This design was run with modified .lib files in place of the original ASAP7 PDK's. Gate delays, capacitances and power were changed (see the excerpt below), so these are not the results of the original ASAP7. The PDK's .lef, .gds and wire RC files are unchanged.

[src/rtl/sat_addsub_pipe.sv]
// -----------------------------------------------------------------------------
// sat_addsub_pipe
//
// Pipelined signed add/subtract with valid/ready handshakes, a signed
// overflow flag and a sticky overflow indicator.
//
// The WIDTH-bit add is split into STAGES carry segments of WIDTH/STAGES bits.
// Stage k adds operand slice k using the registered carry from stage k-1.
// Each stage registers only what later stages still need:
//   - the not-yet-added upper operand slices
//   - the already-computed lower sum slices
// Because of this, every result leaves the pipe self-consistent.
//
// Subtraction is performed as A + ~B with carry-in 1.
//
// Ovfl is the XOR of the carry into and the carry out of the MSB.
//
// Optional feature (macro ADDSUB_SAT_EN):
//   defined   : overflowing results saturate to 0x7FF..F or 0x800..0. The
//               direction is taken from the sign of A.
//   undefined : the wrapped two's-complement result is produced.
// Ovfl and ovfl_sticky behave the same in both builds.
//
// Parameters:
//   WIDTH   operand/result width (multiple of STAGES, >= 4)
//   STAGES  pipeline depth / carry segments (1..4)
//
// Ports:
//   clk          clock, rising edge
//   rst_n        asynchronous active-low reset
//   in_valid     operand set valid
//   in_ready     operand set accepted this cycle (= advance)
//   A, B         signed operands
//   Sub          0: A+B, 1: A-B
//   out_valid    result valid
//   out_ready    consumer accepts the result
//   Sum          result (registered)
//   Ovfl         signed overflow of the presented result (registered)
//   ovfl_sticky  an overflow result was accepted since the last clear
//   ovfl_clr     synchronous clear of ovfl_sticky (a same-cycle set wins)
// -----------------------------------------------------------------------------
module sat_addsub_pipe #(
  parameter int WIDTH  = 16,
  parameter int STAGES = 2
) (
  input  logic             clk,
  input  logic             rst_n,
  input  logic             in_valid,
  output logic             in_ready,
  input  logic [WIDTH-1:0] A,
  input  logic [WIDTH-1:0] B,
  input  logic             Sub,
  output logic             out_valid,
  input  logic             out_ready,
  output logic [WIDTH-1:0] Sum,
  output logic             Ovfl,
  output logic             ovfl_sticky,
  input  logic             ovfl_clr
);

  localparam int SW = WIDTH / STAGES;

  logic advance;

  // The whole pipe moves together whenever the output slot is free or
  // being drained.
  assign advance  = !out_valid || out_ready;
  assign in_ready = advance;

  for (genvar k = 0; k < STAGES; k++) begin : g_stage
    localparam int LO = k * SW;      // sum bits already produced upstream
    localparam int HI = WIDTH - LO;  // operand bits still to be added

    logic [HI-1:0]      a_in;
    logic [HI-1:0]      b_in;
    logic               c_in;
    logic               v_in;
    logic [SW:0]        sl;
    logic [LO+SW-1:0]   s_cat;
    logic [LO+SW-1:0]   s_r;
    logic               v_r;

    if (k == 0) begin : g_first
      assign a_in  = A;
      assign b_in  = Sub ? ~B : B;
      assign c_in  = Sub;
      assign v_in  = in_valid;
      assign s_cat = sl[SW-1:0];
    end else begin : g_next
      assign a_in  = g_stage[k-1].g_mid.a_r;
      assign b_in  = g_stage[k-1].g_mid.b_r;
      assign c_in  = g_stage[k-1].g_mid.c_r;
      assign v_in  = g_stage[k-1].v_r;
      assign s_cat = {sl[SW-1:0], g_stage[k-1].s_r};
    end

    // Slice add; sl[SW] is the carry out of this segment.
    assign sl = {1'b0, a_in[SW-1:0]} + {1'b0, b_in[SW-1:0]} + {{SW{1'b0}}, c_in};

    if (k < STAGES - 1) begin : g_mid
      logic [HI-SW-1:0] a_r;
      logic [HI-SW-1:0] b_r;
      logic             c_r;

      // Intermediate stage register: remaining operand slices, carry, partial sum.
      always_ff @(posedge clk or negedge rst_n) begin
        if (!rst_n) begin
          a_r <= '0;
          b_r <= '0;
          c_r <= 1'b0;
          s_r <= '0;
          v_r <= 1'b0;
        end else if (advance) begin
          a_r <= a_in[HI-1:SW];
          b_r <= b_in[HI-1:SW];
          c_r <= sl[SW];
          s_r <= s_cat;
          v_r <= v_in;
        end
      end
    end else begin : g_last
      logic             ov_next;
      logic [WIDTH-1:0] s_next;
      logic             ov_r;

      // Final segment: overflow detection and optional saturation.
      always_comb begin
        ov_next = 1'b0;
        s_next  = s_cat;
        // Carry into the MSB recovered as a ^ b ^ sum at that bit.
        ov_next = sl[SW] ^ (a_in[SW-1] ^ b_in[SW-1] ^ sl[SW-1]);
`ifdef ADDSUB_SAT_EN
        if (ov_next) begin
          if (a_in[SW-1]) begin
            s_next = {1'b1, {(WIDTH-1){1'b0}}};
          end else begin
            s_next = {1'b0, {(WIDTH-1){1'b1}}};
          end
        end else begin
          s_next = s_cat;
        end
`endif
      end

      // Output stage register: drives Sum, Ovfl and out_valid directly.
      always_ff @(posedge clk or negedge rst_n) begin
        if (!rst_n) begin
          s_r  <= '0;
          ov_r <= 1'b0;
          v_r  <= 1'b0;
        end else if (advance) begin
          s_r  <= s_next;
          ov_r <= ov_next;
          v_r  <= v_in;
        end
      end
    end
  end

  assign out_valid = g_stage[STAGES-1].v_r;
  assign Sum       = g_stage[STAGES-1].s_r;
  assign Ovfl      = g_stage[STAGES-1].g_last.ov_r;

  // Sticky overflow: set on an accepted overflow result, which beats a clear.
  always_ff @(posedge clk or negedge rst_n) begin
    if (!rst_n) begin
      ovfl_sticky <= 1'b0;
    end else if (out_valid && out_ready && Ovfl) begin
      ovfl_sticky <= 1'b1;
    end else if (ovfl_clr) begin
      ovfl_sticky <= 1'b0;
    end
  end

endmodule

[config.mk]
export PLATFORM = asap7
export DESIGN_NAME = sat_addsub_pipe
export DESIGN_NICKNAME = d
export VERILOG_FILES = /design/src/rtl/sat_addsub_pipe.sv
export SDC_FILE = /design/constraint.sdc
export NUM_CORES = 1
export LEC_CHECK = 0
export BUFFER_PORTS_ARGS = -buffer_cell BUFx3_ASAP7_75t_R
export CAP_MARGIN = 30
export CORE_MARGIN = 1.5
export CORE_UTILIZATION = 35
export CORNER = WC
export CTS_BUF_LIST = BUFx2_ASAP7_75t_R BUFx4_ASAP7_75t_R BUFx8_ASAP7_75t_R
export DETAILED_ROUTE_END_ITERATION = 10
export RECOVER_POWER = 25
export REMOVE_ABC_BUFFERS = 1
export SLEW_MARGIN = 20
export SYNTH_ARGS = -nofsm -noshare
export SYNTH_HDL_FRONTEND = slang
export SYNTH_SLANG_ARGS = --single-unit
export WC_NLDM_LIB_FILES = /design/modified/asap7sc7p5t_AO_RVT_SS_nldm_211120.lib /design/modified/asap7sc7p5t_INVBUF_RVT_SS_nldm_220122.lib /design/modified/asap7sc7p5t_OA_RVT_SS_nldm_211120.lib /design/modified/asap7sc7p5t_SIMPLE_RVT_SS_nldm_211120.lib /design/modified/asap7sc7p5t_SEQ_RVT_SS_nldm_220123.lib
[constraint.sdc]
# times in ps, capacitances in fF
create_clock -name clk -period 320 [get_ports clk]
set_input_delay 48 -clock clk [delete_from_list [all_inputs] [get_ports clk]]
set_output_delay 48 -clock clk [all_outputs]
set_load 5 [all_outputs]
[asap7_excerpts/config.mk]
# Excerpt of asap7/config.mk
# The design's config.mk overrides what is set with ?=.
export DONT_USE_CELLS          = *x1p*_ASAP7* *xp*_ASAP7*
export DONT_USE_CELLS          += SDF* ICG*
export IO_PLACER_H             ?= M4
export IO_PLACER_V             ?= M5
export PLACE_DENSITY ?= 0.60
export MIN_ROUTING_LAYER       ?= M2
export MIN_CLK_ROUTING_LAYER   ?= M4
export MAX_ROUTING_LAYER       ?= M7
[asap7_excerpts/tech.lef]
# Excerpt of asap7/lef/asap7_tech_1x_201209.lef
LAYER M1
  TYPE ROUTING ;
  DIRECTION VERTICAL ;
  PITCH 0.036 ;
  WIDTH 0.018 ;
END M1
LAYER M2
  TYPE ROUTING ;
  DIRECTION HORIZONTAL ;
  WIDTH 0.018 ;
  PITCH 0.045 0.036 ;
END M2
LAYER M3
  TYPE ROUTING ;
  DIRECTION VERTICAL ;
  PITCH 0.036 ;
  WIDTH 0.018 ;
END M3
LAYER M4
  TYPE ROUTING ;
  DIRECTION HORIZONTAL ;
  PITCH 0.048 ;
  WIDTH 0.024 ;
END M4
LAYER M5
  TYPE ROUTING ;
  DIRECTION VERTICAL ;
  PITCH 0.048 ;
  WIDTH 0.024 ;
END M5
LAYER M6
  TYPE ROUTING ;
  DIRECTION HORIZONTAL ;
  PITCH 0.064 ;
  WIDTH 0.032 ;
END M6
LAYER M7
  TYPE ROUTING ;
  DIRECTION VERTICAL ;
  PITCH 0.064 ;
  WIDTH 0.032 ;
  TYPE ROUTING ;
  DIRECTION VERTICAL ;
END M7
# Excerpt of asap7/lef/asap7sc7p5t_28_R_1x_220121a.lef
SITE asap7sc7p5t
  CLASS CORE ;
  SIZE 0.054 BY 0.270 ;
END asap7sc7p5t
[asap7_excerpts/setRC.tcl]
# Excerpt of asap7/setRC.tcl
# Resistance in kohm and capacitance in fF, per um of wire. Final timing uses extracted values instead.
set_layer_rc -layer M2 -resistance 4.62311E-02 -capacitance 1.84542E-01
set_layer_rc -layer M3 -resistance 3.63251E-02 -capacitance 1.53955E-01
set_layer_rc -layer M4 -resistance 2.03083E-02 -capacitance 1.89434E-01
set_layer_rc -layer M5 -resistance 1.93005E-02 -capacitance 1.71593E-01
set_layer_rc -layer M6 -resistance 1.18619E-02 -capacitance 1.76146E-01
set_layer_rc -layer M7 -resistance 1.25311E-02 -capacitance 1.47030E-01
set_wire_rc -signal -resistance 3.23151E-02 -capacitance 1.73323E-01
set_wire_rc -clock -resistance 5.13971E-02 -capacitance 1.44549E-01
[asap7_excerpts/modified/cells.lib]
/* modified .lib (not the original values) */
/* An excerpt, not the whole library; the values are the modified ones that the flow read. It holds,
   for a selection of cell families, the type with the most instances after synthesis of run 1. Some
   cells of the worst setup path after layout of run 1 are included. Delay tables are given for some
   arcs of that path, cut to the rows and columns near its slews and loads. Of an arc's conditions,
   only those that set its delay on the path are kept. Further tables are examples, with their first
   few index points only. All files have the units and conditions of the first. Other cells,
   attributes and tables are omitted. */
/* /design/modified/asap7sc7p5t_AO_RVT_SS_nldm_211120.lib (modified) */
library (asap7sc7p5t_AO_RVT_SS_nldm_211120) {
  delay_model : table_lookup;
  capacitive_load_unit (1,ff);
  leakage_power_unit : "1pW";
  time_unit : "1ps";
  voltage_unit : "1V";
  nom_voltage : 0.63;
  lu_table_template (delay_template_7x7_x1) {
    variable_1 : input_net_transition;
    variable_2 : total_output_net_capacitance;
  }
  cell (AO21x1_ASAP7_75t_R) {
    area : 0.08748;
    leakage_power () {
      value : 4483.55;
    }
    pin (Y) {
      direction : output;
      function : "(A1 * A2) + (B)";
      timing () {
        related_pin : "A2";
        timing_sense : positive_unate;
        timing_type : combinational;
        cell_rise (delay_template_7x7_x1) {
          index_1 ("5, 10");
          index_2 ("0.72, 1.44");
          values ( \
            "13.456, 16.3337", \
            "14.2717, 17.142" \
          );
        }
      }
    }
    pin (A1) {
      direction : input;
      capacitance : 0.504216;
    }
    pin (A2) {
      direction : input;
      capacitance : 0.517687;
    }
    pin (B) {
      direction : input;
      capacitance : 0.518558;
    }
  }
}
/* /design/modified/asap7sc7p5t_INVBUF_RVT_SS_nldm_220122.lib (modified) */
library (asap7sc7p5t_INVBUF_RVT_SS_nldm_211120) {
  lu_table_template (delay_template_7x7_x1) {
    variable_1 : input_net_transition;
    variable_2 : total_output_net_capacitance;
  }
  cell (BUFx2_ASAP7_75t_R) {
    area : 0.0729;
    leakage_power () {
      value : 3074.02;
    }
    pin (Y) {
      direction : output;
      function : "A";
      timing () {
        related_pin : "A";
        timing_sense : positive_unate;
        timing_type : combinational;
        cell_rise (delay_template_7x7_x1) {
          index_1 ("5, 10, 20");
          index_2 ("1.44, 2.88, 5.76");
          values ( \
            "15.6205, 19.0111, 25.1939", \
            "16.8347, 20.2404, 26.3596", \
            "19.1341, 22.5091, 28.6975" \
          );
        }
      }
    }
    pin (A) {
      direction : input;
      capacitance : 0.622995;
    }
  }
  cell (INVx1_ASAP7_75t_R) {
    area : 0.04374;
    leakage_power () {
      value : 1180.95;
    }
    pin (Y) {
      direction : output;
      function : "!A";
      timing () {
        related_pin : "A";
        timing_sense : negative_unate;
        timing_type : combinational;
        cell_rise (delay_template_7x7_x1) {
          index_1 ("10, 20, 40, 80");
          index_2 ("0.72, 1.44, 2.88");
          values ( \
            "8.3109, 11.6618, 18.2407", \
            "10.7991, 14.2204, 20.8141", \
            "14.3191, 19.0466, 26.2031", \
            "18.9782, 25.5611, 35.446" \
          );
        }
      }
    }
    pin (A) {
      direction : input;
      capacitance : 0.520889;
    }
  }
}
/* /design/modified/asap7sc7p5t_OA_RVT_SS_nldm_211120.lib (modified) */
library (asap7sc7p5t_OA_RVT_SS_nldm_211120) {
  lu_table_template (delay_template_7x7_x1) {
    variable_1 : input_net_transition;
    variable_2 : total_output_net_capacitance;
  }
  cell (OA21x2_ASAP7_75t_R) {
    area : 0.10206;
    leakage_power () {
      value : 5964.68;
    }
    pin (Y) {
      direction : output;
      function : "(A1 * B) + (A2 * B)";
      timing () {
        related_pin : "A1";
        timing_sense : positive_unate;
        timing_type : combinational;
        cell_fall (delay_template_7x7_x1) {
          index_1 ("5, 10, 20");
          index_2 ("1.44, 2.88");
          values ( \
            "21.4463, 24.5702", \
            "22.1797, 25.3017", \
            "23.5337, 26.6651" \
          );
        }
      }
    }
    pin (A1) {
      direction : input;
      capacitance : 0.548915;
    }
    pin (A2) {
      direction : input;
      capacitance : 0.580929;
    }
    pin (B) {
      direction : input;
      capacitance : 0.568821;
    }
  }
}
/* /design/modified/asap7sc7p5t_SIMPLE_RVT_SS_nldm_211120.lib (modified) */
library (asap7sc7p5t_SIMPLE_RVT_SS_nldm_211120) {
  lu_table_template (delay_template_7x7_x1) {
    variable_1 : input_net_transition;
    variable_2 : total_output_net_capacitance;
  }
  power_lut_template (power_template_7x7_x1) {
    variable_1 : input_transition_time;
    variable_2 : total_output_net_capacitance;
  }
  cell (AND2x2_ASAP7_75t_R) {
    area : 0.08748;
    leakage_power () {
      value : 5307.38;
    }
    pin (Y) {
      direction : output;
      function : "(A * B)";
      timing () {
        related_pin : "A";
        timing_sense : positive_unate;
        timing_type : combinational;
        cell_rise (delay_template_7x7_x1) {
          index_1 ("5, 10");
          index_2 ("1.44, 2.88");
          values ( \
            "19.8321, 23.8087", \
            "20.8315, 24.8061" \
          );
        }
      }
    }
    pin (A) {
      direction : input;
      capacitance : 0.438546;
    }
    pin (B) {
      direction : input;
      capacitance : 0.48058;
    }
  }
  cell (MAJx2_ASAP7_75t_R) {
    area : 0.13122;
    leakage_power () {
      value : 5838.71;
    }
    pin (Y) {
      direction : output;
      function : "(A * B) + (A * C) + (B * C)";
      timing () {
        related_pin : "C";
        timing_sense : positive_unate;
        timing_type : combinational;
        when : "(A * !B)";
        cell_fall (delay_template_7x7_x1) {
          index_1 ("5, 10, 20, 40");
          index_2 ("1.44, 2.88, 5.76");
          values ( \
            "20.6643, 23.3819, 27.8154", \
            "21.3312, 24.0487, 28.4852", \
            "22.594, 25.3247, 29.767", \
            "25.0562, 27.7761, 32.2175" \
          );
        }
      }
      timing () {
        related_pin : "C";
        timing_sense : positive_unate;
        timing_type : combinational;
        when : "(!A * B)";
        cell_fall (delay_template_7x7_x1) {
          index_1 ("5, 10, 20, 40, 80");
          index_2 ("1.44, 2.88");
          values ( \
            "20.446, 23.1679", \
            "21.2992, 24.027", \
            "22.7896, 25.5102", \
            "25.4561, 28.1719", \
            "29.854, 32.6612" \
          );
        }
      }
    }
    pin (A) {
      direction : input;
      capacitance : 0.505851;
    }
    pin (B) {
      direction : input;
      capacitance : 0.952069;
    }
    pin (C) {
      direction : input;
      capacitance : 0.803185;
    }
  }
  cell (NAND2x1_ASAP7_75t_R) {
    area : 0.08748;
    leakage_power () {
      value : 1631.84;
    }
    pin (Y) {
      direction : output;
      function : "(!A) + (!B)";
      timing () {
        related_pin : "A";
        timing_sense : negative_unate;
        timing_type : combinational;
        cell_rise (delay_template_7x7_x1) {
          index_1 ("5, 10");
          index_2 ("0.72, 1.44");
          values ( \
            "7.69906, 10.1403", \
            "8.54474, 11.007" \
          );
        }
      }
    }
    pin (A) {
      direction : input;
      capacitance : 0.878654;
    }
    pin (B) {
      direction : input;
      capacitance : 0.878222;
    }
  }
  cell (NOR2x1_ASAP7_75t_R) {
    area : 0.08748;
    leakage_power () {
      value : 2962.04;
    }
    pin (Y) {
      direction : output;
      function : "(!A * !B)";
      timing () {
        related_pin : "A";
        timing_sense : negative_unate;
        timing_type : combinational;
        cell_rise (delay_template_7x7_x1) {
          index_1 ("5, 10");
          index_2 ("0.72, 1.44");
          values ( \
            "8.64571, 11.5288", \
            "9.65762, 12.5621" \
          );
        }
      }
      internal_power () {
        related_pin : "B";
        rise_power (power_template_7x7_x1) {
          index_1 ("5, 10, 20");
          index_2 ("0.72, 1.44");
          values ( \
            "0.1719, 0.174402", \
            "0.167292, 0.170292", \
            "0.163573, 0.166015" \
          );
        }
      }
    }
    pin (A) {
      direction : input;
      capacitance : 1.10004;
    }
    pin (B) {
      direction : input;
      capacitance : 1.11812;
    }
  }
  cell (OR3x1_ASAP7_75t_R) {
    area : 0.08748;
    leakage_power () {
      value : 1634.37;
    }
    pin (Y) {
      direction : output;
      function : "(A) + (B) + (C)";
      timing () {
        related_pin : "A";
        timing_sense : positive_unate;
        timing_type : combinational;
        cell_rise (delay_template_7x7_x1) {
          index_1 ("5, 10");
          index_2 ("0.72, 1.44, 2.88");
          values ( \
            "11.1655, 13.9941, 19.4143", \
            "12.1777, 15.0202, 20.4659" \
          );
        }
      }
    }
    pin (A) {
      direction : input;
      capacitance : 0.532704;
    }
    pin (B) {
      direction : input;
      capacitance : 0.495576;
    }
    pin (C) {
      direction : input;
      capacitance : 0.496081;
    }
  }
  cell (TIEHIx1_ASAP7_75t_R) {
    area : 0.04374;
    leakage_power () {
      value : 2.78744;
    }
    pin (H) {
      direction : output;
      function : "1";
    }
  }
  cell (XOR2x2_ASAP7_75t_R) {
    area : 0.16038;
    leakage_power () {
      value : 6122.25;
    }
    pin (Y) {
      direction : output;
      function : "(A * !B) + (!A * B)";
      timing () {
        related_pin : "B";
        timing_sense : negative_unate;
        timing_type : combinational;
        when : "A";
        cell_rise (delay_template_7x7_x1) {
          index_1 ("5, 10");
          index_2 ("1.44, 2.88, 5.76");
          values ( \
            "24.9858, 28.0916, 33.4535", \
            "25.8761, 28.9847, 34.3453" \
          );
        }
      }
      internal_power () {
        related_pin : "B";
        when : "!A";
        rise_power (power_template_7x7_x1) {
          index_1 ("5, 10");
          index_2 ("1.44, 2.88, 5.76");
          values ( \
            "0.123664, 0.127447, 0.131698", \
            "0.122905, 0.126535, 0.130821" \
          );
        }
      }
    }
    pin (A) {
      direction : input;
      capacitance : 0.787947;
    }
    pin (B) {
      direction : input;
      capacitance : 0.838075;
    }
  }
}
/* /design/modified/asap7sc7p5t_SEQ_RVT_SS_nldm_220123.lib (modified) */
library (asap7sc7p5t_SEQ_RVT_SS_nldm_220123) {
  lu_table_template (delay_template_7x7) {
    variable_1 : input_net_transition;
    variable_2 : total_output_net_capacitance;
  }
  power_lut_template (passive_power_template_7x1) {
    variable_1 : input_transition_time;
  }
  cell (DFFASRHQNx1_ASAP7_75t_R) {
    area : 0.37908;
    leakage_power () {
      value : 8449.26;
    }
    pin (QN) {
      direction : output;
      function : "IQN";
      timing () {
        related_pin : "CLK";
        timing_sense : non_unate;
        timing_type : rising_edge;
        cell_fall (delay_template_7x7) {
          index_1 ("20, 40");
          index_2 ("0.72, 1.44, 2.88");
          values ( \
            "44.6571, 49.5194, 56.9052", \
            "48.2478, 53.1097, 60.5004" \
          );
        }
      }
    }
    pin (CLK) {
      direction : input;
      capacitance : 0.47304;
      internal_power () {
        when : "(!D * !RESETN * !SETN * !QN)";
        rise_power (passive_power_template_7x1) {
          index_1 ("5, 10");
          values ( \
            "0.252599, 0.250728" \
          );
        }
      }
    }
    pin (D) {
      direction : input;
      capacitance : 0.575314;
    }
    pin (RESETN) {
      direction : input;
      capacitance : 0.767387;
    }
    pin (SETN) {
      direction : input;
      capacitance : 1.11879;
    }
    ff (IQN,IQNN) {
      clear : "!SETN";
      clocked_on : "CLK";
      next_state : "!D";
      preset : "!RESETN";
    }
  }
}
Results with the modified .lib:
# Cells and area after synthesis of run 1, for the excerpt's cell types
[synth_cells_by_type] cell_type="DFFASRHQNx1" count=45 area_um2=17.059
[synth_cells_by_type] cell_type="INVx1" count=35 area_um2=1.531
[synth_cells_by_type] cell_type="NOR2x1" count=29 area_um2=2.537
[synth_cells_by_type] cell_type="AO21x1" count=27 area_um2=2.362
[synth_cells_by_type] cell_type="OA21x2" count=22 area_um2=2.245
[synth_cells_by_type] cell_type="XOR2x2" count=21 area_um2=3.368
[synth_cells_by_type] cell_type="NAND2x1" count=20 area_um2=1.750
[synth_cells_by_type] cell_type="AND2x2" count=12 area_um2=1.050
[synth_cells_by_type] cell_type="BUFx2" count=12 area_um2=0.875
[synth_cells_by_type] cell_type="MAJx2" count=9 area_um2=1.181
[synth_cells_by_type] cell_type="OR3x1" count=4 area_um2=0.350
[synth_cells_by_type] cell_type="TIEHIx1" count=1 area_um2=0.044
[synth_cells_by_type] cell_type="other types (17)" count=61 area_um2=8.281
[synth_cells_by_type] cell_type="total" count=298 area_um2=42.632

# Slew, load and delay along the final worst setup path of run 1
# Loads are pin plus wire capacitance. Wire resistance can move a delay away from a plain table lookup.
[layout_launch] path_type="register to register" launch_clock_arrival_ps=51.7
[layout_path_arcs] cell_type="DFFASRHQNx1" arc="CLK to QN" edges="rise to fall" wire_delay_in_ps=0.0 input_slew_ps=24.9 fanout=1 load_cap_fF=0.69 cell_delay_ps=45.3
[layout_path_arcs] cell_type="INVx1" arc="A to Y" edges="fall to rise" wire_delay_in_ps=0.1 input_slew_ps=17.6 fanout=2 load_cap_fF=2.51 cell_delay_ps=18.4
[layout_path_arcs] cell_type="FAx1" arc="B to CON" edges="rise to fall" wire_delay_in_ps=0.2 input_slew_ps=29.3 fanout=2 load_cap_fF=1.87 cell_delay_ps=20.3
[layout_path_arcs] cell_type="INVx1" arc="A to Y" edges="fall to rise" wire_delay_in_ps=0.2 input_slew_ps=27.1 fanout=1 load_cap_fF=1.31 cell_delay_ps=15.2
[layout_path_arcs] cell_type="FAx1" arc="CI to CON" edges="rise to fall" wire_delay_in_ps=0.1 input_slew_ps=18.6 fanout=2 load_cap_fF=1.80 cell_delay_ps=17.0
[layout_path_arcs] cell_type="MAJx2" arc="C to Y" edges="fall to fall" wire_delay_in_ps=0.2 input_slew_ps=26.5 fanout=1 load_cap_fF=0.97 cell_delay_ps=22.7
[layout_path_arcs] cell_type="MAJx2" arc="C to Y" edges="fall to fall" wire_delay_in_ps=0.1 input_slew_ps=8.3 fanout=2 load_cap_fF=1.60 cell_delay_ps=21.4
[layout_path_arcs] cell_type="OA21x2" arc="A1 to Y" edges="fall to fall" wire_delay_in_ps=0.1 input_slew_ps=9.9 fanout=2 load_cap_fF=1.67 cell_delay_ps=22.6
[layout_path_arcs] cell_type="OA21x2" arc="A1 to Y" edges="fall to fall" wire_delay_in_ps=0.2 input_slew_ps=11.2 fanout=1 load_cap_fF=0.91 cell_delay_ps=21.2
[layout_path_arcs] cell_type="XOR2x2" arc="B to Y" edges="fall to rise" wire_delay_in_ps=0.1 input_slew_ps=8.8 fanout=1 load_cap_fF=0.59 cell_delay_ps=23.8
[layout_path_arcs] cell_type="AO21x1" arc="A2 to Y" edges="rise to rise" wire_delay_in_ps=0.0 input_slew_ps=7.3 fanout=1 load_cap_fF=0.65 cell_delay_ps=13.5
[layout_capture] arrival_time_ps=294.5 t_required_ps=355.3 setup_slack_ps=60.8

Results with the modified .lib:
==> results of run 1 <==
[report_power, final]
group / switching, uW / total, uW / internal, uW
Combinational: 128 / 266 / 137
Sequential: 20.6 / 223 / 202
Clock: 41.6 / 69.4 / 27.7
Total: 190 / 559 / 367
[Yosys cell counts, drive strengths merged]
cell	instances	area (sq um)
OAI21	6	0.700
NOR2	29	2.54
OA22	1	0.146
OA21	22	2.25
FA	4	0.816
AOI21	3	0.350
XNOR2	16	2.57
AND2	12	1.05
DFFASRHQN	45	17.1
AND4	2	0.204
OR3	4	0.350
AO32	3	0.350
BUF	16	1.34
AOI211	3	0.525
AND3	4	0.350
AOI221	1	0.204
OA211	6	0.700
NAND2	20	1.75
INV	37	1.68
AO221	4	0.583
TIEHI	1	0.0437
OR2	2	0.175
XOR2	21	3.37
AO21	27	2.36
MAJ	9	1.18
[stage by stage]
step,instances,util [%]
finish,475,43.4
global route,475,43.4
CTS,475,43.4
detailed placement,468,42.8
global placement,468,42.8
floorplan,326,-
[metal layers]
layer  up-vias  part of all wire (%)
M1        1102                     -
M2        1478                    39
M3         110                    47
M4          32                   7.9
M5           0                   6.2
M6           0                     0
M7           -                     0
[cell type report]
cell class | count | share of cell area, %
tie cells | 45 | 3.81
flip-flops and latches | 45 | 33.0
multi-input cells | 199 | 43.6
inverters | 37 | 3.27
clock buffers | 6 | 1.33
repair buffers | 62 | 10.4
well taps | 80 | 4.51
clock inverters | 1 | 0.0847
[cell families after synthesis]
logic type	after synthesis	share of synthesized area (%)
AO/OA/AOI/OAI	76	19.2
AND/OR/NAND/NOR	73	15.0
buffers and inverters	53	7.08
flip-flops	45	40.0
XOR/XNOR	37	13.9
adder cells (fa/ha/maj)	13	4.69
other	1	0.103
[worst reg2reg max path: cells and delay by family (launching register included)]
family	cells	stage delay, ps
fa+ha+maj	4	82
xor+xnor	1	24
compound gates	3	58
flops	1	45
buf+inv	2	34
[state kept, by name (all words and copies together), names as in the netlist]
signal / count
g_stage.g_mid.b_r: 8
g_stage.g_mid.a_r: 8
g_stage.s_r: 8
g_stage.g_mid.c_r: 1
out_valid: 1
Sum: 16
g_stage.v_r: 1
Ovfl: 1
ovfl_sticky: 1
[path summary, 6_finish.rpt]
kind,start,end,slack (ps),depth (start not counted)
worst max-delay path,g_stage[0].g_mid.b_r[0],Ovfl,61,10
worst max register to register,g_stage[0].g_mid.b_r[0],Ovfl,61,10
worst min-delay path,A[8],g_stage[0].g_mid.a_r[0],12,2
max in group asynchronous,rst_n,g_stage[0].g_mid.b_r[0],229,1
worst min register to register,g_stage[0].v_r,out_valid,41,1
min in group asynchronous,rst_n,ovfl_sticky,42,1
==> summary.txt, run 1 <==
Global routing
  – Gr busiest metal: M2
  – Global-route wire length before repair: 1250 microns
  – M3 Use GR: 9.01%
  – Grt M2 use: a little over a tenth
  – M4 Use GR: 1.93%
  – GR Overflow Total: 0
  – Vias in the first global route: 2,578
  – GRT Util Overall: 4.81%
  – Pin count of the biggest net entering global routing: 46

Power and ir drop
  – Pwr dens: between 10,000 and 15,000 mW/mm^2
  – Worst vdd ir: 5000 uV
  – Leak pwr: slightly above 0.9 uW
  – Total power: 559 uW

Cells and area
  – FF/Latch Area: around 17 sq um
  – Area of the multi-input gates: 22.5 sq um
  – Final-stage net count: 437
  – Fin area: about 52 sq um
  – Synth-to-layout area growth: 21.2%
  – Most frequent cells in the layout: BUFx3 (56), DFFASRHQNx1 (45), TIEHIx1 (45), INVx1 (35), NOR2x1 (29)
  – Share of layout cells above drive strength 1: about two fifths
  – Fillers: 642
  – Commonest non-fill, non-tap cell in the layout: BUFx3
  – Ant diodes: 0

Critical path
  – Max Fanout on Critical Path: 2
  – Buffer and inverter count on the worst path: 2
  – CP cell instances: INVx1 > FAx1 > INVx1 > FAx1 > MAJx2 > MAJx2 > OA21x2 > OA21x2 > XOR2x2 > AO21x1
  – Crit path max-delay family: adder cells
  – WP data arrival: 294 ps
  – Crit path max-delay cell type: DFFASRHQNx1
  – CP required: between 300 and 400 ps
  – Crit Path Class: reg2reg
  – Setup crit start kind: flop
  – Delay of the slowest critical-path stage: 45 ps
  – CP endpoint kind: flop

Detailed routing
  – Vias/cell: 5.73
  – DR WL/cell: 1.56 microns
  – Total number of vias: 2,722
  – Drt drc: 0
  – Drt total wl: 743 microns
  – Routed Antenna Nets: 0
  – M4 WL: 59 microns
  – TritonRoute pass-1 iters: 5
  – Drt first-iter violations: 80
  – M3 wire length: 346 microns
  – Wl on M2: 290 microns

Clock network
  – CTS Root Buffer Type: BUFx4
  – Clock buffer count from CTS: 5
  – Resized cells post-CTS: 0
  – Clk Latency, worst-skew pair: 52 ps
  – Clock Path Buffers: 2
  – TritonCTS clock tree: done
  – Clock sinks: 45
  – Depth of the CTS H-tree: 2
  – Postcts setup bufs: 0
  – # hold bufs at CTS: 0
  – Clk slew on worst S/H paths: between 20 and 25 ps

Yosys
  – Synthesized cell area: around 43 sq um
  – Ys Warns: 1
  – Synth cell types: 29
  – Register area share after synthesis: 40.0%
  – Syn Area/Cell: approximately 0.14 sq um
  – Register bit total from synthesis: 45
  – Mapped Cells: 298

Floorplan
  – Core area: 119 sq um
  – Starting Density: ~36%
  – Die H: 14.0 microns
  – DIE AREA: between 150 and 200 sq um
  – Die width: 14.0 microns
  – FP Rows: 40
  – I/O pin total: 58

Placement
  – Post-DP HPWL: around 570 microns
  – Post-DP Area: roughly 50 sq um
  – I/O Buffers: 57
  – Place WS: 38.9 ps
  – Gpl congestion: 0.485

STA
  – Final WS setup: 60.8 ps
  – Sum Neg Setup Slack: 0 ps
  – Final hold slack: 12.4 ps
  – Fmax: around 3900 MHz
  – Layout Skew: approximately 3.4 ps
  – Final hold vios: 0
  – Slew at the pin closest to its max-slew limit: approximately 220 ps
  – RSZ-0062 raised after global routing: false
  – Final setup violation count: 0
  – Max_slew headroom: 30.5%
  – Min cycle time layout: 259 ps
  – Slew Limit Fails: 0
  – Final Cycle Share: between 80 and 90%

Status
  – Outcome: complete, no violations

Flow run
  – Max cap viols: 0

Min path
  – Hold Path Class: in2reg
Power figures use the tool's default switching activity.
==> run 2, diff against run 1 <==
clock period = 250 ps   (was 320 ps; I/O delays follow)
Results with the modified .lib:
==> run 2 against run 1 <==
Compared with the run above: clock power grew 27%; hold slack lost 10 ps; via count increased by 1.4%; largest cell class unchanged; highest routed layer unchanged.
==> summary.txt, run 2 (synthesis results as in run 1) <==
Floorplan
  – Core area: 119 sq um
  – I/O pin total: 58
  – FP Rows: 40
  – DIE AREA: between 150 and 200 sq um
  – Starting Density: 35.8%
  – Die width: around 14 microns
  – Die H: 14.0 microns

Detailed routing
  – Total number of vias: around 2,800
  – Drt drc: 0
  – Drt total wl: 749 microns
  – Vias/cell: 5.67
  – Routed Antenna Nets: 0
  – TritonRoute pass-1 iters: 2
  – DR WL/cell: 1.54 microns
  – Drt first-iter violations: 45

Cells and area
  – Share of layout cells above drive strength 1: 43.0%
  – Fin area: roughly 53 sq um
  – Commonest non-fill, non-tap cell in the layout: BUFx3
  – Synth-to-layout area growth: 23.9%
  – Most frequent cells in the layout: BUFx3 (57), DFFASRHQNx1 (45), TIEHIx1 (45), INVx1 (32), NOR2x1 (29)
  – Max reg flops: 16
  – Fillers: between 600 and 700
  – Final-stage net count: 449
  – Ant diodes: 0

Global routing
  – GRT Util Overall: between 4 and 5%
  – Pin count of the biggest net entering global routing: 46
  – GR Overflow Total: 0
  – Gr busiest metal: M2
  – Global-route wire length before repair: 1240 microns
  – M3 Use GR: 9.28%
  – Grt M2 use: 10.3%
  – Vias in the first global route: 2,665
  – M4 Use GR: 2.01%

Placement
  – I/O Buffers: 57
  – Post-DP HPWL: 591 microns
  – Post-DP Area: between 50 and 60 sq um
  – Place WS: -1.08 ps
  – Gpl congestion: roughly 0.5

STA
  – Final setup violation count: 0
  – Fmax: around 4000 MHz
  – Sum Neg Setup Slack: 0 ps
  – Final hold vios: 0
  – Final Cycle Share: 97.5%
  – Slew Limit Fails: 0
  – Final WS setup: roughly 6.3 ps
  – Min cycle time layout: 244 ps
  – Layout Skew: 3.95 ps
  – Slew at the pin closest to its max-slew limit: 225 ps
  – Max_slew headroom: 29.6%
  – RSZ-0062 raised after global routing: true

Critical path
  – Reg-to-reg setup timing slack: 6 ps
  – Delay of the slowest critical-path stage: about 48 ps
  – WP data arrival: 280 ps
  – Buffer and inverter count on the worst path: 2
  – Crit path max-delay family: adder cells
  – Crit path max-delay cell type: DFFASRHQNx1
  – CP cell instances: INVx2 > FAx1 > INVx1 > FAx1 > MAJx2 > MAJx2 > OA21x2 > OA21x2 > XOR2x2 > AO21x1
  – Max Fanout on Critical Path: 2
  – Crit Path Class: reg2reg
  – Worst reg2reg startpoint: g_stage[0].g_mid.a_r[0]
  – Setup crit start kind: flop
  – CP required: 286 ps
  – Critical Path Start: g_stage[0].g_mid.a_r[0]
  – CP endpoint kind: flop

Power and ir drop
  – Pwr dens: 13,700 mW/mm^2
  – Leak pwr: just under 1 uW
  – Worst vdd ir: 8090 uV

Clock network
  – Clock Path Buffers: 2
  – Clock buffer count from CTS: 5
  – Clk Latency, worst-skew pair: 52 ps
  – Clock sinks: 45
  – Depth of the CTS H-tree: 2
  – TritonCTS clock tree: done
  – Clk slew on worst S/H paths: 25 ps
  – CTS Root Buffer Type: BUFx4

Min path
  – Hold Path Class: in2reg
  – Hold Startpoint: A[8]

Flow run
  – Max cap viols: 0

Status
  – Outcome: complete, no violations
[run 2: cell count changes in the layout (fill, tap and decap cells not counted), sizes merged]
| cell | change |
|---|---|
| BUF | +12 |
[run 2: path summary, 6_finish.rpt]
check	end	cells past startpoint
worst min-delay path	g_stage[0].g_mid.a_r[0]	2
worst max register to register	Ovfl	10
max in group asynchronous	g_stage[0].g_mid.b_r[0]	1
min in group asynchronous	g_stage[0].v_r	1
worst max-delay path	Ovfl	10
worst min register to register	out_valid	1
[run 2: metrics by stage]
stage / cells / power [uW] / util [%] / hold slack [ps]
final: 487 / 724 / 44.4 / 2.08
after global routing: 487 / 752 / 44.4 / 0.164
after CTS: 481 / 728 / 44.0 / 0.613
after detailed placement: 474 / 640 / 43.4 / 41.9
after global placement: 474 / 638 / 43.4 / 41.3
after floorplan: 326 / 556 / - / 22.8
[run 2: repair_timing]
| item | CTS | global route |
|---|---|---|
| pin swaps | 0 | 7 |
| setup buffers | 0 | 3 |
| gates cloned | 0 | 0 |
| hold endpoints to repair | 0 | 3 |
| endpoints found under the setup margin | 1 | 1 |
| hold buffers | 0 | 3 |
| gates resized for setup | 3 | 0 |
[run 2: worst reg2reg max path, stage delays in order (launching register included)]
cell and delay, ps:
DFFASRHQNx1 48, INVx2 13, FAx1 15, INVx1 15, FAx1 16, MAJx2 21, MAJx2 20, OA21x2 22
OA21x2 21, XOR2x2 24, AO21x1 14
[run 2: metal layers]
layer	share of wire, %	wire length (microns)
M2	41	309
M7	0	0
M6	0	0
M5	4.3	32
M3	47	354
M4	7.1	53
[run 2: cell type report]
class / count / area [sq um] / share of cell area, %
inverters: 37 / 1.74 / 3.28
multi-input cells: 199 / 22.5 / 42.6
flip-flops and latches: 45 / 17.1 / 32.3
clock inverters: 1 / 0.0437 / 0.0828
well taps: 80 / 2.33 / 4.42
repair buffers: 74 / 6.49 / 12.3
tie cells: 45 / 1.97 / 3.73
clock buffers: 6 / 0.685 / 1.30
[run 2: report_power, final]
| part | total [uW] | internal [uW] | switching (uW) |
|---|---|---|---|
| Clock | 88.3 | 35.5 | 52.8 |
| Sequential | 287 | 259 | 27.3 |
| Combinational | 349 | 181 | 167 |
